==> src/rtl/usb_pkg.sv <==
`default_nettype none
// +----------------------------------------------------------------------+
// | Package     : usb_pkg                                                |
// | Description : Shared packet type, PID codes and FSM state encoding   |
// |               for the host-side USB transaction engine.              |
// | Revision    : 1.0 - initial release                                  |
// +----------------------------------------------------------------------+
package usb_pkg;

  // Widest payload a packet can carry; the engine's DATA_W must not exceed it.
  localparam int USB_MAX_DATA_W = 64;

  localparam logic [3:0] PID_OUT   = 4'b0001;
  localparam logic [3:0] PID_IN    = 4'b1001;
  localparam logic [3:0] PID_DATA0 = 4'b0011;
  localparam logic [3:0] PID_DATA1 = 4'b1011;
  localparam logic [3:0] PID_ACK   = 4'b0010;
  localparam logic [3:0] PID_NAK   = 4'b1010;
  localparam logic [3:0] PID_STALL = 4'b1110;

  typedef struct packed {
    logic [3:0]                pid;
    logic [6:0]                addr;
    logic [3:0]                endp;
    logic [USB_MAX_DATA_W-1:0] data;
  } pkt_t;

  typedef enum logic [2:0] {
    ST_IDLE     = 3'd0,
    ST_IN_TOK   = 3'd1,
    ST_IN_RX    = 3'd2,
    ST_IN_HS    = 3'd3,
    ST_OUT_TOK  = 3'd4,
    ST_OUT_DATA = 3'd5,
    ST_OUT_RX   = 3'd6
  } state_e;

  // DATA PID that matches a given data toggle value.
  function automatic logic [3:0] data_pid(input logic tog);
    return tog ? PID_DATA1 : PID_DATA0;
  endfunction

endpackage
`default_nettype wire

==> src/rtl/usb_txn_timer.sv <==
`default_nettype none
// +----------------------------------------------------------------------+
// | Module      : usb_txn_timer                                          |
// | Description : Receive-wait timer plus saturating timeout and corrupt |
// |               counters. The *_last outputs flag that one more        |
// |               increment reaches the configured limit.                |
// | Revision    : 1.0 - initial release                                  |
// +----------------------------------------------------------------------+
module usb_txn_timer #(
  parameter int TIMEOUT_CYC  = 256,
  parameter int MAX_TIMEOUTS = 8,
  parameter int MAX_CORRUPT  = 8
) (
  input  logic clk,
  input  logic rst_b,
  input  logic cnt_clr_i,
  input  logic timer_clr_i,
  input  logic timer_inc_i,
  input  logic to_inc_i,
  input  logic cr_inc_i,
  output logic timeout_o,
  output logic to_last_o,
  output logic cr_last_o
);

  localparam int TIMER_W = (TIMEOUT_CYC > 2) ? $clog2(TIMEOUT_CYC) : 1;

  logic [TIMER_W-1:0] timer_q;
  logic [3:0]         to_cnt_q;
  logic [3:0]         cr_cnt_q;

  assign timeout_o = (timer_q == TIMER_W'(TIMEOUT_CYC - 1));
  assign to_last_o = (to_cnt_q >= 4'(MAX_TIMEOUTS - 1));
  assign cr_last_o = (cr_cnt_q >= 4'(MAX_CORRUPT - 1));

  // Timer counts idle receive cycles and parks at the timeout value.
  always_ff @(posedge clk or negedge rst_b) begin
    if (!rst_b) begin
      timer_q <= '0;
    end else if (cnt_clr_i || timer_clr_i) begin
      timer_q <= '0;
    end else if (timer_inc_i && !timeout_o) begin
      timer_q <= timer_q + 1'b1;
    end
  end

  // Retry counters saturate at their limits and clear between transactions.
  always_ff @(posedge clk or negedge rst_b) begin
    if (!rst_b) begin
      to_cnt_q <= '0;
      cr_cnt_q <= '0;
    end else if (cnt_clr_i) begin
      to_cnt_q <= '0;
      cr_cnt_q <= '0;
    end else begin
      if (to_inc_i && (to_cnt_q < 4'(MAX_TIMEOUTS))) to_cnt_q <= to_cnt_q + 1'b1;
      if (cr_inc_i && (cr_cnt_q < 4'(MAX_CORRUPT)))  cr_cnt_q <= cr_cnt_q + 1'b1;
    end
  end

endmodule
`default_nettype wire

==> src/rtl/usb_host_txn_engine.sv <==
`default_nettype none
// +----------------------------------------------------------------------+
// | Module      : usb_host_txn_engine                                    |
// | Description : Host-side USB IN/OUT transaction sequencer with data   |
// |               toggle tracking, timeout/corrupt retry limits and NAK  |
// |               handling. Define USB_STALL_EN to end transactions on a |
// |               device STALL and expose the sticky 'stalled' output.   |
// |               DATA_W must not exceed usb_pkg::USB_MAX_DATA_W.        |
// | Revision    : 1.0 - initial release                                  |
// +----------------------------------------------------------------------+
module usb_host_txn_engine
  import usb_pkg::*;
#(
  parameter int DATA_W       = 64,
  parameter int TIMEOUT_CYC  = 256,
  parameter int MAX_TIMEOUTS = 8,
  parameter int MAX_CORRUPT  = 8
) (
  input  logic              clk,
  input  logic              rst_b,
  input  logic              in_trans,
  input  logic              out_trans,
  input  logic              toggle_clr,
  input  logic [6:0]        dev_addr,
  input  logic [3:0]        dev_endp,
  input  logic [DATA_W-1:0] data_from_host,
  input  logic              pkt_sent,
  input  logic              pkt_received,
  input  logic              crc_correct,
  input  pkt_t              pkt_in,
  output pkt_t              pkt_out,
  output logic              encode,
  output logic              kill,
  output logic              decode,
  output logic [DATA_W-1:0] data_to_host,
  output logic              busy,
`ifdef USB_STALL_EN
  output logic              stalled,
`endif
  output logic              success,
  output logic              failure
);

  state_e            state_q, state_d;
  pkt_t              pkt_out_q, pkt_out_d;
  logic              encode_q, encode_d;
  logic              kill_q, kill_d;
  logic              decode_q, decode_d;
  logic              success_q, success_d;
  logic              failure_q, failure_d;
  logic [DATA_W-1:0] data_to_host_q, data_to_host_d;
  logic [DATA_W-1:0] data_q, data_d;
  logic [6:0]        addr_q, addr_d;
  logic [3:0]        endp_q, endp_d;
  logic              in_tog_q, in_tog_d;
  logic              out_tog_q, out_tog_d;
  logic              done_q, done_d;
  logic              reissue_q, reissue_d;
`ifdef USB_STALL_EN
  logic              stalled_q, stalled_d;
`endif

  logic w_cnt_clr, w_timer_clr, w_timer_inc, w_to_inc, w_cr_inc;
  logic w_timeout, w_to_last, w_cr_last;
  logic w_rx_bad, w_rx_good, w_is_data;
  logic w_unused_pkt_fields;

  assign w_rx_bad  = pkt_received && !crc_correct;
  assign w_rx_good = pkt_received && crc_correct;
  assign w_is_data = (pkt_in.pid == PID_DATA0) || (pkt_in.pid == PID_DATA1);
  // Device address/endpoint fields of received packets carry no meaning for the host.
  assign w_unused_pkt_fields = ^{pkt_in.addr, pkt_in.endp};

  function automatic pkt_t mk_pkt(input logic [3:0] pid, input logic [6:0] a,
                                  input logic [3:0] e, input logic [DATA_W-1:0] d);
    pkt_t p;
    p.pid  = pid;
    p.addr = a;
    p.endp = e;
    p.data = USB_MAX_DATA_W'(d);
    return p;
  endfunction

  usb_txn_timer #(
    .TIMEOUT_CYC  (TIMEOUT_CYC),
    .MAX_TIMEOUTS (MAX_TIMEOUTS),
    .MAX_CORRUPT  (MAX_CORRUPT)
  ) u_timer (
    .clk         (clk),
    .rst_b       (rst_b),
    .cnt_clr_i   (w_cnt_clr),
    .timer_clr_i (w_timer_clr),
    .timer_inc_i (w_timer_inc),
    .to_inc_i    (w_to_inc),
    .cr_inc_i    (w_cr_inc),
    .timeout_o   (w_timeout),
    .to_last_o   (w_to_last),
    .cr_last_o   (w_cr_last)
  );

  // Register every piece of transaction state; reset abandons any transfer silently.
  always_ff @(posedge clk or negedge rst_b) begin
    if (!rst_b) begin
      state_q        <= ST_IDLE;
      pkt_out_q      <= '0;
      encode_q       <= 1'b0;
      kill_q         <= 1'b0;
      decode_q       <= 1'b0;
      success_q      <= 1'b0;
      failure_q      <= 1'b0;
      data_to_host_q <= '0;
      data_q         <= '0;
      addr_q         <= '0;
      endp_q         <= '0;
      in_tog_q       <= 1'b0;
      out_tog_q      <= 1'b0;
      done_q         <= 1'b0;
      reissue_q      <= 1'b0;
`ifdef USB_STALL_EN
      stalled_q      <= 1'b0;
`endif
    end else begin
      state_q        <= state_d;
      pkt_out_q      <= pkt_out_d;
      encode_q       <= encode_d;
      kill_q         <= kill_d;
      decode_q       <= decode_d;
      success_q      <= success_d;
      failure_q      <= failure_d;
      data_to_host_q <= data_to_host_d;
      data_q         <= data_d;
      addr_q         <= addr_d;
      endp_q         <= endp_d;
      in_tog_q       <= in_tog_d;
      out_tog_q      <= out_tog_d;
      done_q         <= done_d;
      reissue_q      <= reissue_d;
`ifdef USB_STALL_EN
      stalled_q      <= stalled_d;
`endif
    end
  end

  // Next-state and output decode; every packet load is paired with an encode/kill pulse.
  always_comb begin
    state_d        = state_q;
    pkt_out_d      = pkt_out_q;
    encode_d       = 1'b0;
    kill_d         = 1'b0;
    decode_d       = 1'b0;
    success_d      = 1'b0;
    failure_d      = 1'b0;
    data_to_host_d = data_to_host_q;
    data_d         = data_q;
    addr_d         = addr_q;
    endp_d         = endp_q;
    in_tog_d       = in_tog_q;
    out_tog_d      = out_tog_q;
    done_d         = done_q;
    reissue_d      = reissue_q;
`ifdef USB_STALL_EN
    stalled_d      = stalled_q;
`endif
    w_cnt_clr      = 1'b0;
    w_timer_clr    = 1'b0;
    w_timer_inc    = 1'b0;
    w_to_inc       = 1'b0;
    w_cr_inc       = 1'b0;

    case (state_q)
      ST_IDLE: begin
        w_cnt_clr = 1'b1;
        if (toggle_clr) begin
          in_tog_d  = 1'b0;
          out_tog_d = 1'b0;
`ifdef USB_STALL_EN
          stalled_d = 1'b0;
`endif
        end
        if (in_trans || out_trans) begin
          addr_d    = dev_addr;
          endp_d    = dev_endp;
          data_d    = data_from_host;
          done_d    = 1'b0;
          reissue_d = 1'b0;
          pkt_out_d = mk_pkt(in_trans ? PID_IN : PID_OUT, dev_addr, dev_endp, '0);
          encode_d  = 1'b1;
          kill_d    = 1'b1;
          state_d   = in_trans ? ST_IN_TOK : ST_OUT_TOK;
        end
      end

      ST_IN_TOK: begin
        if (pkt_sent) begin
          decode_d    = 1'b1;
          w_timer_clr = 1'b1;
          state_d     = ST_IN_RX;
        end
      end

      ST_IN_RX: begin
        if (w_rx_bad) begin
          w_cr_inc = 1'b1;
          if (w_cr_last) begin
            failure_d = 1'b1;
            state_d   = ST_IDLE;
          end else begin
            pkt_out_d = mk_pkt(PID_NAK, addr_q, endp_q, '0);
            encode_d  = 1'b1;
            kill_d    = 1'b1;
            done_d    = 1'b0;
            reissue_d = 1'b0;
            state_d   = ST_IN_HS;
          end
        end else if (w_rx_good && w_is_data) begin
          // A stale toggle means our previous ACK was lost: ACK again, keep the old data.
          if (pkt_in.pid == data_pid(in_tog_q)) begin
            data_to_host_d = DATA_W'(pkt_in.data);
            in_tog_d       = ~in_tog_q;
            done_d         = 1'b1;
            reissue_d      = 1'b0;
          end else begin
            done_d         = 1'b0;
            reissue_d      = 1'b1;
          end
          pkt_out_d = mk_pkt(PID_ACK, addr_q, endp_q, '0);
          encode_d  = 1'b1;
          kill_d    = 1'b1;
          state_d   = ST_IN_HS;
        end else if (w_rx_good && (pkt_in.pid == PID_NAK)) begin
          pkt_out_d = mk_pkt(PID_IN, addr_q, endp_q, '0);
          encode_d  = 1'b1;
          kill_d    = 1'b1;
          state_d   = ST_IN_TOK;
`ifdef USB_STALL_EN
        end else if (w_rx_good && (pkt_in.pid == PID_STALL)) begin
          stalled_d = 1'b1;
          failure_d = 1'b1;
          state_d   = ST_IDLE;
`endif
        end else if (w_timeout) begin
          w_to_inc = 1'b1;
          if (w_to_last) begin
            failure_d = 1'b1;
            state_d   = ST_IDLE;
          end else begin
            pkt_out_d = mk_pkt(PID_IN, addr_q, endp_q, '0);
            encode_d  = 1'b1;
            kill_d    = 1'b1;
            state_d   = ST_IN_TOK;
          end
        end else begin
          w_timer_inc = 1'b1;
        end
      end

      ST_IN_HS: begin
        if (pkt_sent) begin
          if (done_q) begin
            success_d = 1'b1;
            state_d   = ST_IDLE;
          end else if (reissue_q) begin
            pkt_out_d = mk_pkt(PID_IN, addr_q, endp_q, '0);
            encode_d  = 1'b1;
            kill_d    = 1'b1;
            state_d   = ST_IN_TOK;
          end else begin
            decode_d    = 1'b1;
            w_timer_clr = 1'b1;
            state_d     = ST_IN_RX;
          end
        end
      end

      ST_OUT_TOK: begin
        if (pkt_sent) begin
          pkt_out_d = mk_pkt(data_pid(out_tog_q), addr_q, endp_q, data_q);
          encode_d  = 1'b1;
          kill_d    = 1'b1;
          state_d   = ST_OUT_DATA;
        end
      end

      ST_OUT_DATA: begin
        if (pkt_sent) begin
          decode_d    = 1'b1;
          w_timer_clr = 1'b1;
          state_d     = ST_OUT_RX;
        end
      end

      ST_OUT_RX: begin
        if (w_rx_bad || (w_rx_good && (pkt_in.pid == PID_NAK))) begin
          w_cr_inc = 1'b1;
          if (w_cr_last) begin
            failure_d = 1'b1;
            state_d   = ST_IDLE;
          end else begin
            pkt_out_d = mk_pkt(data_pid(out_tog_q), addr_q, endp_q, data_q);
            encode_d  = 1'b1;
            kill_d    = 1'b1;
            state_d   = ST_OUT_DATA;
          end
        end else if (w_rx_good && (pkt_in.pid == PID_ACK)) begin
          out_tog_d = ~out_tog_q;
          success_d = 1'b1;
          state_d   = ST_IDLE;
`ifdef USB_STALL_EN
        end else if (w_rx_good && (pkt_in.pid == PID_STALL)) begin
          stalled_d = 1'b1;
          failure_d = 1'b1;
          state_d   = ST_IDLE;
`endif
        end else if (w_timeout) begin
          w_to_inc = 1'b1;
          if (w_to_last) begin
            failure_d = 1'b1;
            state_d   = ST_IDLE;
          end else begin
            pkt_out_d = mk_pkt(data_pid(out_tog_q), addr_q, endp_q, data_q);
            encode_d  = 1'b1;
            kill_d    = 1'b1;
            state_d   = ST_OUT_DATA;
          end
        end else begin
          w_timer_inc = 1'b1;
        end
      end

      default: begin
        state_d = ST_IDLE;
      end
    endcase
  end

  assign pkt_out      = pkt_out_q;
  assign encode       = encode_q;
  assign kill         = kill_q;
  assign decode       = decode_q;
  assign success      = success_q;
  assign failure      = failure_q;
  assign data_to_host = data_to_host_q;
  assign busy         = (state_q != ST_IDLE);
`ifdef USB_STALL_EN
  assign stalled      = stalled_q;
`endif

endmodule
`default_nettype wire
==> config.mk <==
export PLATFORM = ihp-sg13g2
export DESIGN_NAME = usb_host_txn_engine
export DESIGN_NICKNAME = d
export VERILOG_FILES = /design/src/rtl/usb_pkg.sv /design/src/rtl/usb_txn_timer.sv /design/src/rtl/usb_host_txn_engine.sv
export SDC_FILE = /design/constraint.sdc
export NUM_CORES = 1
export LEC_CHECK = 0
export BUFFER_PORTS_ARGS = -buffer_cell sg13g2_buf_2
export CELL_PAD_IN_SITES_DETAIL_PLACEMENT = 0
export CELL_PAD_IN_SITES_GLOBAL_PLACEMENT = 1
export CORE_MARGIN = 18
export CORE_UTILIZATION = 45
export CTS_BUF_LIST = sg13g2_buf_8
export DETAILED_ROUTE_END_ITERATION = 8
export GPL_TIMING_DRIVEN = 0
export PLACE_DENSITY = 0.86
export SLEW_MARGIN = 40
export SYNTH_ARGS = -nofsm -noshare
export SYNTH_HDL_FRONTEND = slang
export SYNTH_HIERARCHICAL = 1
export SYNTH_SLANG_ARGS = --single-unit
==> constraint.sdc <==
create_clock -name clk -period 1.85 [get_ports clk]
set_clock_uncertainty 0.1 [all_clocks]
set_input_delay 0.37 -clock clk [delete_from_list [all_inputs] [get_ports clk]]
set_output_delay 0.37 -clock clk [all_outputs]
set_load 0.01 [all_outputs]
* After elaboration in Yosys (flattened, before gate mapping)
Cells that the tools add are included.
** Storage, ports and cells
- Word-level logic and storage cells :: 208
- Output and inout port bits :: 149
- Input bits :: 162
- Flip-flop bits (word level) :: 245
** Cells by class
- Bitwise logic cells :: 3
- Muxes and demuxes :: 114
- Reduce and logical (&&, ||, !) cells :: 30
- Magnitude comparators :: 4
- Equal/unequal tests :: 34
- $add $sub $neg :: 3
** Operator list (count)
- two-way mux 79 bit :: 16
- one-hot mux 79 bit (5 select lines) :: 1
- two-way mux 1 bit :: 58
- two-way mux 3 bit :: 15
- two-way mux 4 bit :: 7
- != test 2 bit, second input constant :: 13
- one-hot mux 3 bit (7 select lines) :: 1
- one-hot mux 1 bit (2 select lines) :: 10
- two-way mux 8 bit :: 2
- != test 3 bit, second input constant :: 5
- AND reduction 13 bit :: 1
- AND reduction 4 bit :: 3
- nonzero test 2 bit :: 5
- equality test 3 bit, second input constant :: 3
- adder 4 x 1 -> 4 bit, second input constant :: 2
- adder 8 x 1 -> 8 bit, second input constant :: 1
- equality test 4 x 2 -> 1 bit, second input constant :: 2
- equality test 4 bit, second input constant :: 2
- equality test 8 bit, second input constant :: 1
- >= comparator 4 x 3 -> 1 bit, second input constant :: 2
- logical AND 1 bit :: 8
- < comparator 4 bit, second input constant :: 2
- AND reduction 7 bit :: 1
- equality test 3 x 2 -> 1 bit, second input constant :: 2
- 17 further kinds :: 25

* Longest topological paths before layout
Gate-level depths: netlist (run 1).
- Depth in word-level cells :: 9
- Gate-level depth with buffers :: 10
- Gate-level depth less buffers :: 7

* Cells and area by module
Netlist (run 1), hierarchy kept.
** By module, submodules not included
- usb_host_txn_engine :: cells each 670, instances 1, sequential area each 11169.4 µm², area each 17604.9 µm²
- usb_txn_timer :: cells each 85, instances 1, sequential area each 783.8 µm², area each 1464.2 µm²

* Worst setup path before layout (run 1)
OpenSTA, ideal clock, no wires.
- Kind :: in2reg
- Start :: input pkt_in[77] (netlist name)
- End :: register u_timer.timer_q[5]
- Stages on the path :: 9
- Setup time :: 122 ps
- Required time :: 1628 ps
- Path buffers :: 2
- Slack :: 221 ps
- Arrival :: 1407 ps
- Cells stage by stage :: nand2b_2 > o21ai_1 > a221oi_1 > buf_1 > and2_1 > and4_1 > buf_8 > and4_1 > nor3_1
** Between the ends
- Longest elaborated chain between the ends :: 8
- Elaborated cells on any way between the ends :: 17
- Classes of those cells :: eq/ne: 4; mux: 6; reduce/logical: 7
** Ends and longest elaborated chain
- start, declared :: line usb_host_txn_engine.sv:30 : input pkt_t pkt_in,
- equality test 4 bit (tied with other cells) :: line usb_host_txn_engine.sv:230, usb_host_txn_engine.sv:293
- logical AND 1 bit or logical OR 1 bit (tied branches) :: line usb_host_txn_engine.sv:230, usb_host_txn_engine.sv:293, usb_host_txn_engine.sv:70
- two-way mux 1 bit or logical AND 1 bit (tied branches) :: line usb_host_txn_engine.sv:230, usb_host_txn_engine.sv:215
- two-way mux 1 bit :: line usb_host_txn_engine.sv:215 : end else if (w_rx_good && w_is_data) begin
- two-way mux 1 bit :: line usb_host_txn_engine.sv:202 : if (w_rx_bad) begin
- one-hot mux 1 bit (2 select lines) (*) :: line usb_host_txn_engine.sv:170 : case (state_q)
- named net w_timer_inc :: line usb_host_txn_engine.sv:63 : logic w_cnt_clr, w_timer_clr, w_timer_inc, w_to_inc, w_cr_inc;
- logical AND 1 bit (*) :: line usb_txn_timer.sv:42 : end else if (timer_inc_i && !timeout_o) begin
- nonzero test 2 bit (no source line) (*)
- end signal, assigned :: line usb_txn_timer.sv:43 : timer_q <= timer_q + 1'b1;
- end, declared :: line usb_txn_timer.sv:28 : logic [TIMER_W-1:0] timer_q;
The timed path passes the listed nets; every way through them passes the cells marked *.
A chain may end at the register's enable or synchronous reset.

* Worst setup path in the final report (run 1)
- Start :: input crc_correct
- End :: register pkt_out_q (netlist bit pkt_out[11])
** Between the ends
- Longest elaborated chain between the ends :: 6
- Elaborated cells on any way between the ends :: 20
- Classes of those cells :: eq/ne: 7; mux: 5; reduce/logical: 8
** Ends and longest elaborated chain
- start, declared :: line usb_host_txn_engine.sv:29 : input logic crc_correct,
- logical AND 1 bit :: line usb_host_txn_engine.sv:69 : assign w_rx_good = pkt_received && crc_correct;
- logical AND 1 bit :: line usb_host_txn_engine.sv:230, usb_host_txn_engine.sv:293
- two-way mux 79 bit :: line usb_host_txn_engine.sv:230 : end else if (w_rx_good && (pkt_in.pid == PID_NAK)) begin
- two-way mux 79 bit :: line usb_host_txn_engine.sv:215
- two-way mux 79 bit :: line usb_host_txn_engine.sv:202
- one-hot mux 79 bit (5 select lines) :: line usb_host_txn_engine.sv:170
- end signal, assigned :: line usb_host_txn_engine.sv:124 : pkt_out_q <= pkt_out_d;
- end, declared :: line usb_host_txn_engine.sv:45 : pkt_t pkt_out_q, pkt_out_d;
Parallel ways exist; a longest one is shown, timed or not.

==> flow_metrics.tcl, run 1 <==
set metrics [dict create \
    result_of_the_run "finished clean" \
    critPathLaunchType "input pin" \
    drt_iter0_markers 358 \
    most_used_dff_post_synth "dfrbpq_1" \
    finalNonFillerCells 1187 \
    dpl.cell_count 1131 \
    globalRouteTotalUtil_pct 9.00 \
    min_to "data_to_host[59]" \
    numClockSinks 244 \
    die_area_um2 58500 \
    synth_area_leaders "dfrbpq_1 (63%), mux2_1 (21%), and2_1 (3.5%), buf_8 (1.1%), a21oi_1 (0.90%)" \
    detailed_place_hpwl_um 32500 \
    n_diodes 0 \
    clock_tree.root_cell "buf_8" \
    finalWorstPathRequiredPeriod_ns 1.78 \
    hold_path_class "in -> reg" \
    syn-mean-instance-area_um2 25.3 \
    power_density_over_the_cells_nw_per_um2 771 \
    post-route-period-util_pct 96.0 \
    cp-end-kind "flip-flop" \
    synthCells 755 \
    grt_max_degree 9 \
    tightest_slew_ns 0.261 \
    static-leakage-power_nw 1330 \
    synth.yosys.seq_area_share_pct 62.7 \
    cell_type_with_the_highest_aggregate_area_in_the_netlist "dfrbpq_1" \
    cp_most_frequent_cell "buf_16" \
    hold_path_startpoint "pkt_in[59]" \
    ctsHtreeMaxLevel 3 \
    grt-busiest-layer "Metal2" \
    globalRoutemetal4Util_pct 0 \
    post-place-ws_ns -0.799 \
    initial_utilization_pct 45.5 \
    numCtsBuffers 40 \
    worstRegToRegCells 12 \
    power_frac_seq_pct 55.0 \
    grt-ovfl-total 0 \
    tapcell.inserted 0 \
    ys_warn_count 4 \
    detail_route.first_pass.iterations 4 \
    placement_rows 54 \
    critPathKind "in -> reg" \
    power_frac_comb_pct 28.6 \
    synth.ff_latch_count 244 \
    route.detailed.wl_per_inst_um 34.3 \
    synthToLayoutAreaGrowth_pct 23.7 \
    peak_supply_drop_uv 11300 \
    net-switching-power_mw 3.91 \
    fp.dieW_um 242 \
    hold_vio_cnt_final 0 \
    cp_data_required_time_ns 1.91 \
    crit_fanout 8 \
    grt.metal3_usage_pct 15.0 \
    mappedNetlistArea_um2 19100 \
    io_buffer_count 297 \
    clock_path_buffers 3 \
    drv_cap 0 \
    yosys-top-cells-count "dfrbpq_1 (244), mux2_1 (222), and2_1 (73)" \
    worst_r2r_startpoint "u_timer/to_cnt_q[0]" \
    cts_hold_repair.buffers 0 \
    clock_power_share_pct 16.4 \
    vias 7029 \
    design.final.nets 1348 \
    clock_latency_ns 0.28 \
    worstReg2RegEnd "pkt_out[11]" \
    core_um2 41900 \
    vias_in_the_first_global_route 7638 \
    synth_top_cell_area_share_pct 62.7 \
    max_stage_delay_ns 0.32 \
    grt_use_metal2_pct 21.6 \
    most_common_cell_in_the_netlist "dfrbpq_1" \
    crit_slowest_cell "or4_2" \
    clock_pin_slew_worst_setup_and_hold_paths_ns 0.03 \
    grt_pass1_wl_um 59500 \
    timing_max_transition_violations_final 0 \
    intPower_mw 14.3 \
    worstHoldPathCells 2 \
    critical-path-top-delay-family "buffers and inverters" \
    cp_cell_sequence "buf_8 > buf_1 > nand3b_1 > o21ai_1 > a221oi_1 > or4_2 > inv_8 > buf_16 > buf_16 > buf_16 > buf_8 > mux2_1" \
    fin_worst_hold_slack_ns 0.179 \
    layout-drive-gt1-share_pct 36.0 \
    timing.reg2reg.setup_slack_ns 0.08 \
    critical_path_arrival_ns 1.83 \
    post_detailed_routing_wire_length_um 40700 \
    die_height_um 242 \
    antenna_violating_nets_post_route 0 \
    post-route-drc-count 0 \
    via_per_inst 5.92 \
    antenna_found_initial 0 \
    fanout_violations 0 \
    boundaryPins 311 \
    tritoncts "built" \
    net_switching_share_of_the_total_power_pct 21.5 \
    timing.final.ws_setup_ns 0.0741 \
    maxClockFrequency_mhz 563 \
    synth_nets 917 \
    maxSlewHeadroom_pct 89.6 \
    place_congestion 0.579 \
    yosys.cell_types.count 38 \
    critical_path_buf_inv_count 7 \
    setup_violations 0 \
]
cell usage in the layout, fill, tap and decap left out, types with 7 or more instances in the layout:
cell,netlist,final
nor3_1,10,9
mux2_2,8,8
buf_2,12,332
nand2_1,8,8
buf_1,15,77
dfrbpq_1,244,239
and2_1,73,73
nand2b_1,7,7
inv_1,13,14
buf_8,9,53
o21ai_1,17,17
mux2_1,222,222
buf_4,8,12
nor2b_1,7,7
nand3_1,9,9
nor2_1,15,14
a21oi_1,19,18
registers in the layout, indices dropped and copies added, names as in the netlist, 3 cells and up:
register / count
data_to_host: 64
pkt_out: 78
state_q: 3
u_timer/cr_cnt_q: 4
u_timer/to_cnt_q: 4
addr_q: 7
endp_q: 4
data_q: 64
u_timer/timer_q: 8
layout make-up:
type | instances | area (µm²)
fillers | 2138 | 18300
repair buffers | 391 | 3510
inverters | 15 | 96.2
clock inverters | 1 | 5.44
tie cells | 1 | 7.26
plain buffers | 45 | 673
multi-input cells | 448 | 6350
clock buffers | 42 | 991
flip-flops and latches | 244 | 12000
repair_timing:
action                                 in CTS  in global routing
gates resized for setup                    37                 13
setup buffers                               2                 13
pin swaps                                   4                  6
endpoints found under the hold margin       0                  0
setup endpoints to repair                 151                116
cloned                                      0                  0
metrics by stage:
step	cell area (µm²)	TNS, ns	utilization [%]	power (mW)
global placement	21800	-424.29	51.9	14.9
detailed placement	22300	-48.07	53.3	15.1
CTS	23500	0	55.9	18.2
finish	23600	0	56.3	18.2
floorplan	19100	0	-	13.4
global route	23600	-0.910	56.3	19.0
power groups by stage:
| stage | logic (mW) | registers, mW | clock network [mW] |
|---|---|---|---|
| after floorplan | 3.32 | 10.1 | 0 |
| after global placement | 4.77 | 10.1 | 0 |
| after detailed placement | 5.06 | 10.1 | 0 |
| after CTS | 5.20 | 10.0 | 3.03 |
| after global routing | 5.60 | 10.1 | 3.24 |
| final | 5.19 | 10.0 | 2.99 |
worst max path at each step:
stage | startpoint | endpoint | slack [ns] | cells past startpoint
2_1_floorplan | pkt_in[77] | u_timer/timer_q[5] | 0.22 | 9
3_3_place_gp | rst_b | u_timer/timer_q[4] | -1.82 | 1
3_5_place_dp | crc_correct | pkt_out[3] | -0.80 | 12
4_1_cts | u_timer/timer_q[6] | pkt_out[3] | 0.003 | 10
5_1_grt | u_timer/to_cnt_q[0] | pkt_out[11] | -0.07 | 12
6_report | crc_correct | pkt_out[11] | 0.07 | 12
layer usage:
layer	routed length, µm	part of all wire (%)	vias up
Metal5	0	0	-
Metal4	396	0.97	0
Metal3	19000	47	77
Metal2	21300	52	3246
Metal1	-	-	3706
cell families after synthesis:
kind of cell	after synthesis	share of synthesized area (%)
compound gates	50	2.64
xor+xnor	5	0.381
buf+inv	62	4.08
flops	244	62.7
mux	230	22.0
other cells	1	0.0381
simple gates	163	8.21
Power figures use the tool's default switching activity.
==> run 2: changes to the inputs <==
- CORE_UTILIZATION: 45 -> 25
- PLACE_DENSITY: 0.86 -> 0.53
==> run 2 against run 1 <==
Against the previous run: wire length is 15% higher; critical path depth is 1 lower; total power up 3.0%; setup slack gained 0.0051 ns; cell count up 1.9%; clock power grew 3%; final area rose by 1.5%; core utilization fell by 24 points; first-iteration DRC count is 25% lower; critical path type is now reg -> reg; critical endpoint is now u_timer/timer_q[5]; largest cell class unchanged.
==> flow_metrics.tcl, run 2 (same netlist as run 1, synthesis figures left out) <==
set metrics [dict create \
    placement_rows 72 \
    mostFrequentLayoutCells "buf_2 (325), dfrbpq_1 (239), mux2_1 (222)" \
    critical_path_arrival_ns 1.85 \
    maxClockFrequency_mhz 565 \
    post-route-period-util_pct 95.7 \
    boundaryPins 311 \
    worstRegToRegCells 11 \
    grt_pass1_wl_um 67100 \
    numClockSinks 244 \
    hold_vio_cnt_final 0 \
    post-route-drc-count 0 \
    hold_path_class "in -> reg" \
    timing_max_transition_violations_final 0 \
    fin_total_pwr_mw 18.7 \
    vias_in_the_first_global_route 8178 \
    grt-ovfl-total 0 \
    post-place-ws_ns -0.917 \
    cp_data_required_time_ns 1.93 \
    core_um2 75000 \
    maxSlewHeadroom_pct 87.9 \
    drt-metal2-wl_um 22800 \
    clock_tree.root_cell "buf_8" \
    cp_cell_sequence "buf_8 > buf_2 > nor2b_2 > o21ai_1 > a221oi_1 > buf_1 > and2_1 > and4_1 > buf_8 > and4_1 > nor3_1" \
    path_depth 11 \
    fp.dieW_um 312 \
    intPower_mw 14.6 \
    tightest_slew_ns 0.304 \
    clock_latency_ns 0.30 \
    design.final.nets 1366 \
    net_switching_share_of_the_total_power_pct 22.1 \
    critical-path-top-delay-family "simple AND/OR/NAND/NOR gates" \
    wl_metal4_um 66 \
    route.detailed.wl_per_inst_um 38.8 \
    via_per_inst 5.79 \
    globalRouteTotalUtil_pct 6.25 \
    initial_utilization_pct 25.4 \
    drv_cap 0 \
    synthToLayoutAreaGrowth_pct 25.6 \
    crit_slowest_cell "and4_1" \
    power_frac_seq_pct 53.3 \
    die_height_um 312 \
    peak_supply_drop_uv 11800 \
    power_frac_comb_pct 30.3 \
    ctsHtreeMaxLevel 3 \
    clock_path_buffers 3 \
    drt_iter0_markers 268 \
    fanout_violations 0 \
    fin_tns_setup_ns 0 \
    cp-startpoint "state_q[1]" \
    finalWorstPathRequiredPeriod_ns 1.77 \
    critPathLaunchType "flip-flop" \
    place_congestion 0.582 \
    layout-drive-gt1-share_pct 35.9 \
    result_of_the_run "finished clean" \
    detail_route.first_pass.iterations 4 \
    grt_max_degree 9 \
    numCtsBuffers 41 \
    clock_power_share_pct 16.4 \
    max_stage_delay_ns 0.20 \
    wl_metal3_um 24100 \
    worstReg2RegEnd "u_timer/timer_q[5]" \
    vias 7008 \
    worst_r2r_startpoint "state_q[1]" \
    flip_flop_count_of_the_largest_register_after_layout 78 \
    timing.reg2reg.setup_slack_ns 0.08 \
    tritoncts "built" \
    setup_violations 0 \
    tapcell.inserted 0 \
    cp-end-kind "flip-flop" \
    power_density_over_the_cells_nw_per_um2 782 \
    clock_pin_slew_worst_setup_and_hold_paths_ns 0.04 \
    crit_fanout 8 \
    detailed_place_hpwl_um 36900 \
    timing.final.ws_setup_ns 0.0793 \
    net-switching-power_mw 4.14 \
    layout_commonest_cell "buf_2" \
    rsz0062_at_grt "yes" \
    antenna_found_initial 0 \
    critical_path_buf_inv_count 4 \
    antenna_violating_nets_post_route 0 \
    final_util_pct 31.9 \
    io_buffer_count 297 \
    post_detailed_routing_wire_length_um 47000 \
    static-leakage-power_nw 3360 \
    die_area_um2 97500 \
    worstSetupEndpoint "u_timer/timer_q[5]" \
    critPathKind "reg -> reg" \
]
==> run 2: worst min-delay path by stage <==
stage | from | end | cells after the start
after floorplan | u_timer/timer_q[4] | u_timer/timer_q[4] | 2
after global placement | pkt_out[75] | pkt_out[75] | 2
after detailed placement | u_timer/timer_q[4] | u_timer/timer_q[4] | 2
after CTS | pkt_in[27] | data_to_host[27] | 2
after global routing | pkt_in[27] | data_to_host[27] | 2
final | pkt_in[27] | data_to_host[27] | 2
==> run 2: final cells by class <==
type / count / area (µm²)
Clock buffer: 41 / 967
Timing Repair Buffer: 406 / 3810
Multi-Input combinational cell: 448 / 6360
Fill cell: 4790 / 51000
Tie cell: 1 / 7.26
Buffer: 47 / 704
Clock inverter: 7 / 47.2
Sequential cell: 244 / 12000
Antenna cell: 1 / 5.44
Inverter: 15 / 96.2
==> run 2: power groups by stage <==
stage | Clock, mW | Sequential, mW | Combinational [mW]
after global placement | 0 | 10.1 | 4.98
after detailed placement | 0 | 10.1 | 5.22
final | 3.07 | 9.98 | 5.68
after floorplan | 0 | 10.1 | 3.32
after CTS | 3.16 | 10.0 | 5.52
after global routing | 3.38 | 10.1 | 6.18
==> run 2: routing by layer <==
layer	GRT usage, %	part of all wire [%]	up-vias
Metal4	0	0.14	0
Metal3	11.7	51	18
Metal2	13.3	49	3236
Metal1	-	-	3754
Metal5	0	0	-
==> run 2: timing repair <==
action / in CTS / in global routing
setup buffers: 8 / 19
pin swaps: 5 / 6
resized for setup: 50 / 17
endpoints found under the setup margin: 156 / 129
hold buffers: 0 / 0
==> run 2: per-stage QoR <==
step | hold slack, ns | instances | instance area [µm²]
6_report | 0.164 | 1210 | 24000
3_5_place_dp | 0.184 | 1134 | 22400
2_1_floorplan | 0.172 | 755 | 19100
4_1_cts | 0.119 | 1190 | 23700
3_3_place_gp | 0.186 | 1052 | 21800
5_1_grt | 0.108 | 1209 | 24000
